--- config.mk ---
export PLATFORM = ihp-sg13g2
export DESIGN_NAME = pipelined_adder
export DESIGN_NICKNAME = d
export VERILOG_FILES = /design/src/rtl/adder_pkg.sv /design/src/rtl/adder_stage.sv /design/src/rtl/pipelined_adder.sv
export SDC_FILE = /design/constraint.sdc
export NUM_CORES = 1
export LEC_CHECK = 0
export BUFFER_PORTS_ARGS = -buffer_cell sg13g2_buf_2
export CAP_MARGIN = 20
export CORE_MARGIN = 24
export CORE_UTILIZATION = 50
export DETAILED_ROUTE_END_ITERATION = 7
export GPL_ROUTABILITY_DRIVEN = 0
export GPL_TIMING_DRIVEN = 0
export PLACE_DENSITY_LB_ADDON = 0.05
export SYNTH_ARGS = -nofsm -noshare
export SYNTH_HDL_FRONTEND = slang
export SYNTH_SLANG_ARGS = --single-unit
--- constraint.sdc ---
create_clock -name clk -period 4.2 [get_ports clk]
set_clock_uncertainty 0.05 [all_clocks]
set_input_delay 0.63 -clock clk [delete_from_list [all_inputs] [get_ports clk]]
set_output_delay 0.63 -clock clk [all_outputs]
set_load 0.02 [all_outputs]
--- src/rtl/adder_pkg.sv ---
// Shared constants and helpers for the pipelined add/subtract unit.
package adder_pkg;

  localparam logic OP_ADD = 1'b0;
  localparam logic OP_SUB = 1'b1;

  function automatic int unsigned chunk_width(input int unsigned width, input int unsigned stages);
    return width / stages;
  endfunction

endpackage

--- src/rtl/adder_stage.sv ---
// One carry-chained slice of the pipelined adder: purely combinational CHUNK-bit add.
module adder_stage #(
  parameter int unsigned CHUNK = 8
) (
  input  logic [CHUNK-1:0] a,
  input  logic [CHUNK-1:0] b,
  input  logic             cin,
  output logic [CHUNK-1:0] sum,
  output logic             cout
);

  assign {cout, sum} = {1'b0, a} + {1'b0, b} + {{CHUNK{1'b0}}, cin};

endmodule

--- src/rtl/pipelined_adder.sv ---
// Pipelined WIDTH-bit add/subtract: one CHUNK-bit slice per stage, global-stall handshake,
// carry / signed-overflow / zero flags registered alongside the result.
module pipelined_adder
  import adder_pkg::*;
#(
  parameter int unsigned WIDTH  = 32,
  parameter int unsigned STAGES = 4
) (
  input  logic             clk,
  input  logic             rst_n,
  input  logic             in_valid,
  output logic             in_ready,
  input  logic [WIDTH-1:0] in_a,
  input  logic [WIDTH-1:0] in_b,
  input  logic             in_sub,
  output logic             out_valid,
  input  logic             out_ready,
  output logic [WIDTH-1:0] out_sum,
  output logic             out_carry,
  output logic             out_ovf,
  output logic             out_zero
);

  localparam int unsigned CHUNK = chunk_width(WIDTH, STAGES);
  localparam int unsigned LAST  = STAGES - 1;

  if (STAGES < 1 || STAGES > WIDTH) begin : g_bad_stages
    $error("pipelined_adder: STAGES must lie in 1..WIDTH");
  end
  if (WIDTH % STAGES != 0) begin : g_bad_split
    $error("pipelined_adder: WIDTH must be a multiple of STAGES");
  end

  // Per-stage registers; a_q/b_q carry the not-yet-added upper chunks (B already inverted).
  logic [STAGES-1:0][WIDTH-1:0] a_q, b_q, sum_q;
  logic [STAGES-1:0]            carry_q, valid_q;
  logic                         ovf_q, zero_q;

  logic [STAGES-1:0][WIDTH-1:0] a_in, b_in, sum_in, sum_d;
  logic [STAGES-1:0]            cin, cout, valid_in;
  logic [STAGES-1:0][CHUNK-1:0] chunk_sum;
  logic                         ovf_d, zero_d;
  logic                         advance;

  assign advance  = ~valid_q[LAST] | out_ready;
  assign in_ready = advance;

  always_comb begin
    a_in     = '0;
    b_in     = '0;
    cin      = '0;
    sum_in   = '0;
    valid_in = '0;
    a_in[0]     = in_a;
    b_in[0]     = (in_sub == OP_SUB) ? ~in_b : in_b;
    cin[0]      = in_sub;
    valid_in[0] = in_valid;
    for (int unsigned i = 1; i < STAGES; i++) begin
      a_in[i]     = a_q[i-1];
      b_in[i]     = b_q[i-1];
      cin[i]      = carry_q[i-1];
      sum_in[i]   = sum_q[i-1];
      valid_in[i] = valid_q[i-1];
    end
  end

  for (genvar g = 0; g < STAGES; g++) begin : g_stage
    adder_stage #(
      .CHUNK(CHUNK)
    ) u_stage (
      .a   (a_in[g][g*CHUNK +: CHUNK]),
      .b   (b_in[g][g*CHUNK +: CHUNK]),
      .cin (cin[g]),
      .sum (chunk_sum[g]),
      .cout(cout[g])
    );
  end

  always_comb begin
    sum_d = sum_in;
    for (int unsigned i = 0; i < STAGES; i++) begin
      sum_d[i][i*CHUNK +: CHUNK] = chunk_sum[i];
    end
  end

  // Flags only matter once the last chunk is added; operand MSBs sit in the last skew slot.
  assign ovf_d  = (a_in[LAST][WIDTH-1] == b_in[LAST][WIDTH-1]) &
                  (sum_d[LAST][WIDTH-1] != a_in[LAST][WIDTH-1]);
  assign zero_d = ~|sum_d[LAST];

  always_ff @(posedge clk) begin
    if (!rst_n) begin
      a_q     <= '0;
      b_q     <= '0;
      sum_q   <= '0;
      carry_q <= '0;
      valid_q <= '0;
      ovf_q   <= 1'b0;
      zero_q  <= 1'b0;
    end else if (advance) begin
      a_q     <= a_in;
      b_q     <= b_in;
      sum_q   <= sum_d;
      carry_q <= cout;
      valid_q <= valid_in;
      ovf_q   <= ovf_d;
      zero_q  <= zero_d;
    end
  end

  assign out_valid = valid_q[LAST];
  assign out_sum   = sum_q[LAST];
  assign out_carry = carry_q[LAST];
  assign out_ovf   = ovf_q;
  assign out_zero  = zero_q;

  // The final skew slot has nothing left to add.
  logic unused_skew;
  assign unused_skew = ^{a_q[LAST], b_q[LAST]};

endmodule

---- Word-level counts from Yosys, hierarchy flattened ----
Index checks and enable logic that the tools add are counted.
storage, ports and cells
  logic and storage cells ................. 31
  output and inout bits ................... 37
  bits of input ports ..................... 69
  register bits ........................... 282
operators by class
  eq/ne operators ......................... 2
  add/subtract/negate cells ............... 8
  muxes and demuxes ....................... 1
  bitwise operators ....................... 4
  reduce and logical (&&, ||, !) cells .... 2
operators by type and width
  cell                   number
  adder 8 x 8 -> 9 bit   4
  adder 9 x 1 -> 9 bit   4
  two-way mux 32 bit     1
  NOT 32 bit             1
  OR reduction 32 bit    1
  AND 1 bit              1
  equality test 1 bit    1
  logical NOT 1 bit      1
  inequality test 1 bit  1
  NOT 1 bit              1
  OR 1 bit               1

---- Longest topological paths before layout ----
Gate-level depths: netlist (run 1).
  depth after elaboration ................. 4
  gate-level depth with buffers ........... 10
  depth with buffers taken out ............ 8

---- Cells and area by module ----
From an unflattened synthesis (run 1), not the netlist that was laid out.
second synthesis, totals
  cell total of the unflattened synthesis .. 1,005
  area, all modules ....................... 18,684.5 sq um
by module, submodules not included
  module           times used  cells an instance  area each (sq um)
  pipelined_adder  1           681                15,375.2
  adder_stage      4           81                 827.3

---- Worst setup path before layout (run 1) ----
OpenSTA, ideal clock, no wires.
  path kind ............................... input -> register
  start ................................... in in_sub
  end ..................................... reg sum_q, in the netlist sum_d[39]
  path slack .............................. 2.321 ns
  data arrival time ....................... 1.709 ns
  cell stages on the path ................. 10
  library setup time ...................... 0.120 ns
  cell sequence ........................... buf_8 > buf_16 > xor2_1 > nand2_1 > nor4_1 > nor4_2 > a22oi_1 > o21ai_1 > or4_1 > nand3_1
between the ends
  cells in the longest elaborated chain, start to end .. 3
ends and longest elaborated chain
  what                    RTL line                RTL
  from (decl)             pipelined_adder.sv:15   input logic in_sub,
  two-way mux 32 bit      pipelined_adder.sv:55   b_in[0] = (in_sub == OP_SUB) ? ~in_b : in_b;
  adder 8 x 8 -> 9 bit    adder_stage.sv:12       assign {cout, sum} = {1'b0, a} + {1'b0, b} + {{CHUNK{1'b0}}, cin};
  adder 9 x 1 -> 9 bit *  adder_stage.sv:12
  to (signal assigned)    pipelined_adder.sv:103  sum_q <= sum_d;
  to (decl)               pipelined_adder.sv:35   logic [STAGES-1:0][WIDTH-1:0] a_q, b_q, sum_q;
Every way passes the cells marked *; elsewhere a longest branch is shown, timed or not.
A chain may end at the register's enable or synchronous reset.

---- Worst setup path after layout (run 1) ----
  start ................................... in out_ready
  end ..................................... out in_ready
between the ends
  cells in the longest elaborated chain, start to end .. 1
ends and longest elaborated chain
  what         RTL line               RTL
  from (decl)  pipelined_adder.sv:17  input logic out_ready,
  OR 1 bit     pipelined_adder.sv:45  assign advance = ~valid_q[LAST] | out_ready;
  to (decl)    pipelined_adder.sv:12  output logic in_ready,
No other way between the ends.

==> impl_metrics.py, run 1 <==
metrics = {
    "status": {
        "outcome": "finished, violations left",
        "violations": "max-fanout violations",
    },
    "placement": {
        "place.port_buffers": 99,
        "dp_hpwl_um": 32100,
        "place_area_sq_um": 21000,
        "dp_slack_ps": 1730,
    },
    "timing": {
        "tightest_slew_ps": 332,
        "period_needed_ps": 2340,
        "hold_viol": 0,
        "clock.fmax_mhz": 428,
        "setup_violations": 0,
        "grt_setup_unrepaired": "no",
        "finalSetupTns_ps": 0,
        "worst_slack_ps": 1860,
        "relSlewSlack_pct": 86.8,
        "fin_crit_sh_pct": 55.7,
        "maxSlewViolCount": 0,
        "drv_fanout": 1,
    },
    "cts": {
        "clk_latency_ps": 370,
        "clk_pin_slew_ps": 30,
        "cts_setup_buffers": 0,
        "cts-root-buf": "buf_8",
        "cts_tree": "done",
        "cts_max_path_buffers": 3,
        "cts-resized-gates": 0,
        "cts_buffers": 49,
        "h-tree-depth": 5,
        "ctsHoldBuffers": 0,
        "clock_sinks": 186,
    },
    "worst_setup_path": {
        "worst-path-max-fanout": 8,
        "reg2reg_depth": 9,
        "start_kind": "input pin",
        "critPathArrivalTime_ps": 1660,
        "rr_endpoint": "a_in[51]",
        "path_class": "input pin to primary output",
        "end_kind": "primary output",
        "required_ps": 3520,
        "reg2reg_from": "valid_q[3]",
        "r2r_setup_slack_ps": 2350,
    },
    "detailed_routing": {
        "ant_nets": 0,
        "wire_per_inst_um": 24.8,
        "firstDrtPassIters": 5,
        "dr_total_vias": 8913,
        "drt_iter0_markers": 408,
        "viasPerCell": 5.53,
        "drc_errors": 0,
        "totalWireLength_um": 39900,
    },
    "final_layout": {
        "final_util_pct": 63.7,
        "final_area_sq_um": 22500,
        "mostFrequentLayoutCells": "nand2_1 (287), dfrbpq_1 (186), tiehi (186)",
        "final.fill_count": 1877,
        "seqCellArea_sq_um": 9110,
        "diodes": 0,
        "finalNetCount": 1676,
        "final_common_cell": "nand2_1",
        "multiInputGateArea_sq_um": 8140,
        "areaGrowthSynthToFinish_pct": 23.4,
        "drive_gt1_share_pct": 10.1,
    },
    "global_routing": {
        "grt_pass1_wl_um": 61500,
        "grt_antenna_before_repair": 0,
        "grt_max_degree": 17,
        "overflow": 0,
        "track_usage_pct": 9.22,
        "grt_pass1_vias": 9268,
    },
    "worst_hold_path": {
        "hold_end": "out_sum[1]",
        "worstHoldPathType": "register to register",
        "min_path_cells": 2,
        "hp-start": "out_sum[1]",
    },
    "die": {
        "ios": 106,
        "initial_core_util_pct": 51.7,
        "rows": 49,
        "fp.coreArea_sq_um": 35300,
        "tap_cells": 0,
        "die_area_sq_um": 57100,
        "die_y_um": 239,
        "dieWidth_um": 239,
    },
    "power": {
        "power_per_cell_area_nw_per_um2": 205,
        "p_leak_nw": 911,
        "irDropWorstVdd_uv": 2650,
    },
    "synth": {
        "syn_avg_cell_area_sq_um": 15.1,
        "synth_seq_cells": 186,
        "syn_area_sq_um": 18200,
        "yosysUniqueCellTypes": 33,
        "seq_area_frac_synth_pct": 50.0,
        "ys_warn_count": 1,
        "syn-instance-count": 1205,
    },
    "run": {
        "cap_viol_max_count": 0,
    },
}
==> registers in the layout (all words and copies together) (netlist names) <==
signal,cells
sum_d,48
out_ovf,1
out_zero,1
out_sum,32
b_in,48
a_in,48
valid_q,4
carry_q,4
==> layer usage <==
| layer | wire (um) | part of all wire, % | global-route usage (%) |
|---|---|---|---|
| Metal4 | 1120 | 2.8 | 0.196 |
| Metal3 | 18200 | 46 | 15.1 |
| Metal5 | 0 | 0 | 0 |
| Metal2 | 20600 | 52 | 22.3 |
==> cell type report <==
| cell class | count | share of cell area (%) |
|---|---|---|
| clock inverter | 6 | 0.145 |
| timing repair buffer | 166 | 6.15 |
| tie | 186 | 6.00 |
| sequential | 186 | 40.5 |
| multi-input combinational | 895 | 36.2 |
| buffer | 99 | 3.73 |
| inverter | 24 | 0.581 |
| clock buffer | 49 | 6.69 |
==> worst max-delay path, cell delays in order <==
cell	delay, ps
buf_2	60
nor2b_1	50
buf_1	210
inv_1	120
buf_1	130
buf_1	180
buf_1	150
buf_2	130
==> logic make-up after synthesis <==
group,share of synthesized area (%)
AO/OA/AOI/OAI,12.7
AND/OR/NAND/NOR,24.9
flip-flops,50.0
other,0.0398
XOR/XNOR,6.93
buffers and inverters,5.32
multiplexers,0.199
==> stage by stage <==
step | cells | power (mW) | hold slack (ps)
after floorplan | 1390 | 2.81 | 223
after global placement | 1489 | 2.91 | 232
after detailed placement | 1556 | 2.93 | 231
after CTS | 1611 | 4.63 | 238
after global routing | 1611 | 4.77 | 254
final | 1611 | 4.62 | 235
==> synthesized netlist by cell type (all sizes together) <==
cell	n	area share, %
xnor2	49	3.9
a21oi	165	8.2
nand3	26	1.3
a21o	19	1.3
nand2b	17	0.85
and2	12	0.60
tiehi	1	0.040
inv	24	0.72
nand2	287	11
buf	99	4.6
nand4	10	0.60
and3	2	0.14
nand3b	3	0.21
nor2b	8	0.40
mux2	2	0.20
nor3	45	2.2
nor2	117	4.7
nor4	11	0.78
o21ai	38	1.9
dfrbpq	186	50
a221oi	7	0.56
and4	2	0.16
a22oi	11	0.65
xor2	38	3.0
or3	7	0.49
or2	16	0.80
or4	3	0.24
==> power breakdown <==
group	switching, mW	internal [mW]
clock network	0.564	1.13
registers	0.0437	2.53
logic	0.202	0.143
==> worst max-delay path by stage <==
stage	slack [ps]	from	endpoint
floorplan	2320	in_sub	sum_d[39]
global placement	1820	out_ready	in_ready
detailed placement	1730	rst_n	a_in[86]
CTS	1850	out_ready	in_ready
global route	1750	out_ready	in_ready
finish	1860	out_ready	in_ready
Power figures use the tool's default switching activity.
==> run 2, diff against run 1 <==
- ABC_AREA: unset -> 1
- clock period: 4.2 -> 2 ns (I/O delays scaled with it)
==> run 2 against run 1 <==
Against the previous run:
- the run still ends with max-fanout violations unresolved
- highest routed layer is now Metal5
- first-iteration DRC count fell by 35%
- via count shrank 21%
- design area fell by 10%
==> impl_metrics.py, run 2 <==
metrics = {
    "status": {
        "outcome": "finished, violations left",
        "violations": "max-fanout violations",
    },
    "die": {
        "rows": 46,
        "initial_core_util_pct": 51.4,
        "die_area_sq_um": 51300,
        "dieWidth_um": 226,
        "tap_cells": 0,
        "fp.coreArea_sq_um": 31000,
        "die_y_um": 226,
        "ios": 106,
    },
    "power": {
        "intPower_mw": 8.04,
        "sw_frac_of_total_pct": 17.2,
        "power_per_cell_area_nw_per_um2": 480,
        "p_switching_mw": 1.67,
        "irDropWorstVdd_uv": 15600,
        "pwr-share-comb_pct": 6.9,
        "total_power_mw": 9.71,
        "clkPwrFrac_pct": 36.5,
        "p_leak_nw": 791,
        "power.share.sequential_pct": 56.6,
    },
    "cts": {
        "clk_latency_ps": 380,
        "clock_sinks": 186,
        "cts-root-buf": "buf_8",
        "cts_buffers": 49,
        "clk_pin_slew_ps": 30,
        "cts_tree": "done",
        "cts_max_path_buffers": 3,
        "h-tree-depth": 5,
        "cts_setup_buffers": 0,
    },
    "final_layout": {
        "drive_gt1_share_pct": 14.9,
        "diodes": 0,
        "areaGrowthSynthToFinish_pct": 27.1,
        "mostFrequentLayoutCells": "a21oi_1 (186), dfrbpq_1 (186), tiehi (186)",
        "final_util_pct": 65.4,
        "finalNetCount": 1403,
    },
    "synth": {
        "synth_common_cells": "a21oi_1 (186), dfrbpq_1 (186), o21ai_1 (185), inv_1 (96), buf_1 (58)",
        "ys_warn_count": 1,
        "seq_area_frac_synth_pct": 57.2,
        "syn_area_sq_um": 15900,
        "syn_avg_cell_area_sq_um": 17.1,
        "yosysUniqueCellTypes": 22,
        "synth_top_cell_by_area": "dfrbpq_1",
        "synthTopCellsByArea": "dfrbpq_1 (57%), a21oi_1 (11%), o21ai_1 (11%)",
        "syn-instance-count": 931,
        "synth_seq_cells": 186,
        "synth_top_flop_cell": "dfrbpq_1",
        "synth_top_area_share_pct": 57.2,
    },
    "detailed_routing": {
        "firstDrtPassIters": 4,
        "drt_iter0_markers": 265,
        "totalWireLength_um": 33600,
        "dr_total_vias": 7054,
        "drc_errors": 0,
        "ant_nets": 0,
        "viasPerCell": 5.27,
        "wire_per_inst_um": 25.1,
    },
    "global_routing": {
        "grt_pass1_vias": 7456,
        "overflow": 0,
        "track_usage_pct": 8.82,
        "grt_pass1_wl_um": 50800,
        "grt_max_degree": 17,
        "grt_antenna_before_repair": 0,
    },
    "worst_setup_path": {
        "cp_slowest_stage_delay_ps": 170,
        "path_buf_inv": 9,
        "required_ps": 1650,
        "critical_path.top_delay_family": "buffers and inverters",
        "path_class": "register to primary output",
        "worst-path-max-fanout": 8,
        "end_kind": "primary output",
        "path_cells": "nor2b_2 -> buf_8 -> buf_4 -> inv_1 -> buf_1 -> buf_8 -> buf_4 -> buf_4 -> buf_4 -> buf_2",
        "critPathLaunch": "valid_q[3]",
        "start_kind": "register",
        "path_common_cell": "buf_4",
        "crit_slowest_cell": "dfrbpq_1",
        "reg2reg_from": "valid_q[3]",
        "critPathArrivalTime_ps": 1510,
    },
    "timing": {
        "period_needed_ps": 1860,
        "tightest_slew_ps": 327,
        "clock.fmax_mhz": 539,
        "relSlewSlack_pct": 87.0,
        "maxSlewViolCount": 0,
        "finalSetupTns_ps": 0,
        "drv_fanout": 1,
        "fin_crit_sh_pct": 92.8,
        "setup_violations": 0,
        "hold_viol": 0,
        "grt_setup_unrepaired": "no",
    },
    "placement": {
        "dp_hpwl_um": 27100,
        "place.port_buffers": 103,
    },
    "worst_hold_path": {
        "hp-start": "in_a[28]",
        "worstHoldPathType": "input pin to register",
    },
    "run": {
        "cap_viol_max_count": 0,
    },
}
-- run 2: cell types whose count changed in the layout (fill, tap and decap cells not counted), moves of 29 or more --
cell	before	now
nor2_1	117	14
inv_1	30	102
nor3_1	45	3
nand2_1	287	57
buf_1	154	118
o21ai_1	38	185
nand2_2	0	29
-- run 2: layer usage --
| metal | wire length, um | track usage [%] |
|---|---|---|
| Metal2 | 17100 | 20.5 |
| Metal3 | 16100 | 15.3 |
| Metal4 | 360 | 0 |
| Metal5 | 12 | 0 |
-- run 2: worst paths after layout --
path,endpoint,slack [ps],cells after the start
setup reg to reg,b_in[44],180,11
hold reg to reg,out_sum[19],230,2
setup / recovery,in_ready,140,10
hold / removal,a_in[60],80,3
-- run 2: kinds of logic (layout without fill, tap and decap cells) --
group / after synthesis / count (layout) / share of synthesized area (%)
flops: 186 / 186 / 57.2
simple gates: 122 / 122 / 6.55
other cells: 1 / 186 / 0.0456
buf+inv: 162 / 384 / 6.90
compound gates: 375 / 375 / 21.5
xor+xnor: 85 / 85 / 7.75
-- run 2: tightest hold or removal path, stage by stage --
cell     delay, ps
buf_2           60
o21ai_1         80
a21oi_1         30
-- run 2: stage by stage --
step	instances	hold WS [ps]	area (sq um)	worst slack, ps
after floorplan	1116	218	17300	560
after global placement	1219	224	18200	249
after detailed placement	1283	229	18700	-276
after CTS	1338	51.3	20200	33.6
after global routing	1338	58.3	20200	25.3
final	1338	79.3	20200	144
-- run 2: area by class of cell --
class / instances / area [sq um]
Timing Repair Buffer: 167 / 1430
Multi-Input combinational cell: 582 / 5700
Inverter: 97 / 530
Tie cell: 186 / 1350
Clock buffer: 49 / 1500
Clock inverter: 6 / 32.7
Buffer: 65 / 575
Fill cell: 1578 / 10700
Sequential cell: 186 / 9110
-- run 2: repair_timing --
item / 4_1_cts / 5_1_grt
hold buffers: 0 / 0
gates resized for setup: 7 / 3
setup endpoints to repair: 25 / 2
-- run 2: power groups by stage --
stage,clock (mW),combinational (mW),sequential (mW)
2_1_floorplan,0,0.430,5.52
3_3_place_gp,0,0.634,5.53
3_5_place_dp,0,0.668,5.53
4_1_cts,3.57,0.673,5.49
5_1_grt,3.72,0.763,5.51
6_report,3.54,0.674,5.49
==> run 3, diff against run 2 <==
- ABC_AREA: 1 -> unset
- REMOVE_ABC_BUFFERS: unset -> 1
==> run 3 against run 2 <==
Against the previous run:
- the flow still finishes with violations (max-fanout violations)
- clock power is essentially flat
- global-route usage shrank 0.95 points
- register-to-register slack gained 50 ps
- combinational power shrank 3%
- worst setup slack lost 35 ps
- via count grew 19%
- design area grew 8.8%
- utilization shrank 3.0 points
- critical endpoint is now sum_d[39]
- largest power group unchanged
==> impl_metrics.py, run 3 (synthesis results as in run 1) <==
metrics = {
    "timing": {
        "fin_crit_sh_pct": 94.6,
        "maxSlewViolCount": 0,
        "hold_viol": 0,
        "grt_setup_unrepaired": "no",
        "setup_violations": 0,
        "relSlewSlack_pct": 84.8,
        "drv_fanout": 1,
        "clock.fmax_mhz": 529,
        "hold_ws_ps": 51.6,
        "tightest_slew_ps": 382,
        "period_needed_ps": 1890,
    },
    "final_layout": {
        "final_area_sq_um": 22000,
        "drive_gt1_share_pct": 10.7,
        "seqCellArea_sq_um": 9110,
        "mostFrequentLayoutCells": "nand2_1 (287), dfrbpq_1 (186), tiehi (186)",
        "finalNetCount": 1621,
        "multiInputGateArea_sq_um": 8160,
        "final.fill_count": 1940,
        "final_common_cell": "nand2_1",
        "areaGrowthSynthToFinish_pct": 20.8,
        "diodes": 0,
    },
    "worst_setup_path": {
        "worst-path-max-fanout": 8,
        "critPathArrivalTime_ps": 2090,
        "crit_slowest_cell": "or4_1",
        "end_kind": "register",
        "r2r_setup_slack_ps": 230,
        "path_class": "input pin to register",
        "required_ps": 2200,
        "cp_slowest_stage_delay_ps": 230,
        "start_kind": "input pin",
        "path_cells": "buf_2 -> buf_4 -> buf_2 -> buf_2 -> nor2b_1 -> a22oi_1 -> nand4_1 -> nand3_1 -> a22oi_1 -> o21ai_1 -> or4_1 -> nand3_1",
        "path_common_cell": "buf_2",
    },
    "detailed_routing": {
        "wl_metal4_um": 428,
        "drc_errors": 0,
        "ant_nets": 0,
        "wire_per_inst_um": 21.9,
        "totalWireLength_um": 34100,
        "viasPerCell": 5.39,
        "firstDrtPassIters": 4,
        "drt-metal2-wl_um": 19400,
        "drt_iter0_markers": 437,
        "dr_total_vias": 8382,
        "wl_metal3_um": 14200,
    },
    "cts": {
        "cts_max_path_buffers": 3,
        "cts-root-buf": "buf_8",
        "clk_latency_ps": 370,
        "clk_pin_slew_ps": 30,
        "cts_tree": "done",
        "h-tree-depth": 5,
        "cts_buffers": 49,
        "clock_sinks": 186,
    },
    "global_routing": {
        "grt_busiest_layer": "Metal2",
        "grt_max_degree": 17,
        "use_metal3_pct": 12.0,
        "metal2_usage_pct": 20.3,
        "grt_antenna_before_repair": 0,
        "track_usage_pct": 7.87,
        "use_metal4_pct": 0.0979,
        "overflow": 0,
        "grt_pass1_wl_um": 54200,
        "grt_pass1_vias": 8692,
    },
    "placement": {
        "dp_hpwl_um": 26400,
        "place_area_sq_um": 20500,
        "place.port_buffers": 105,
    },
    "die": {
        "rows": 49,
        "die_area_sq_um": 57100,
        "ios": 106,
        "die_y_um": 239,
        "tap_cells": 0,
        "initial_core_util_pct": 51.7,
        "dieWidth_um": 239,
        "fp.coreArea_sq_um": 35300,
    },
    "power": {
        "sw_frac_of_total_pct": 17.1,
        "p_switching_mw": 1.65,
        "clkPwrFrac_pct": 36.9,
        "p_leak_nw": 925,
        "pwr-share-comb_pct": 6.8,
        "intPower_mw": 7.97,
        "irDropWorstVdd_uv": 8140,
        "power_per_cell_area_nw_per_um2": 437,
        "power.share.sequential_pct": 56.2,
    },
    "status": {
        "outcome": "finished, violations left",
        "violations": "max-fanout violations",
    },
    "run": {
        "cap_viol_max_count": 0,
    },
    "worst_hold_path": {
        "worstHoldPathType": "input pin to register",
    },
}
## run 3: changes by cell type in the layout (fill, tap and decap cells not counted), moves of 19 or more
cell / change
a21oi_1: -22
inv_1: -73
nor2_1: +103
buf_1: -19
o21ai_1: -147
a21o_1: +19
nand3_1: +22
nor3_1: +42
nand2_2: -29
nand2_1: +230
## run 3: timing repair
item                       in CTS  in global routing
pin swaps                       1                  4
gates resized for setup         8                  2
gates cloned                    0                  0
hold buffers                    0                  0
setup endpoints to repair       7                  4
setup buffers                   0                  2
## run 3: cell type report
type	count	share of cell area [%]
multi-input combinational	895	37.0
inverter	24	0.602
sequential	186	41.4
clock buffer	49	6.83
tie	186	6.13
clock inverter	6	0.148
timing repair buffer	210	7.86
## run 3: path summary, 6_finish.rpt
kind,from,endpoint,cells after the start
worst max-delay path,in_sub,sum_d[39],12
worst min-delay path,in_a[29],a_in[61],3
worst max register to register,valid_q[3],out_zero,11
worst min register to register,out_sum[28],out_sum[28],2
## run 3: routing by layer
metal	part of all wire [%]	vias up
Metal5	0.035	-
Metal3	42	78
Metal1	-	4626
Metal2	57	3674
Metal4	1.3	4
## run 3: metrics by stage
step | setup TNS [ps] | util (%) | power, mW | std cells | worst slack, ps
floorplan | -1155890 | - | 5.89 | 1291 | -6650
global placement | -2386260 | 55.8 | 6.12 | 1396 | -13760
detailed placement | -7390 | 58.0 | 6.10 | 1502 | -741
CTS | 0 | 62.3 | 9.67 | 1555 | 12.2
global route | 0 | 62.4 | 9.95 | 1556 | 18.6
finish | 0 | 62.4 | 9.62 | 1556 | 108
## run 3: power by group through the flow
stage                     registers (mW)  logic (mW)  clock network [mW]
after floorplan                     5.44       0.455                   0
after global placement              5.45       0.671                   0
after detailed placement            5.45       0.648                   0
after CTS                           5.41       0.653                3.61
after global routing                5.43       0.744                3.77
final                               5.41       0.657                3.55
## run 3: worst max-delay path: cells and delay by family
| kind | cells | cell delay, ps |
|---|---|---|
| buf+inv | 4 | 610 |
| simple gates | 5 | 660 |
| compound gates | 3 | 510 |
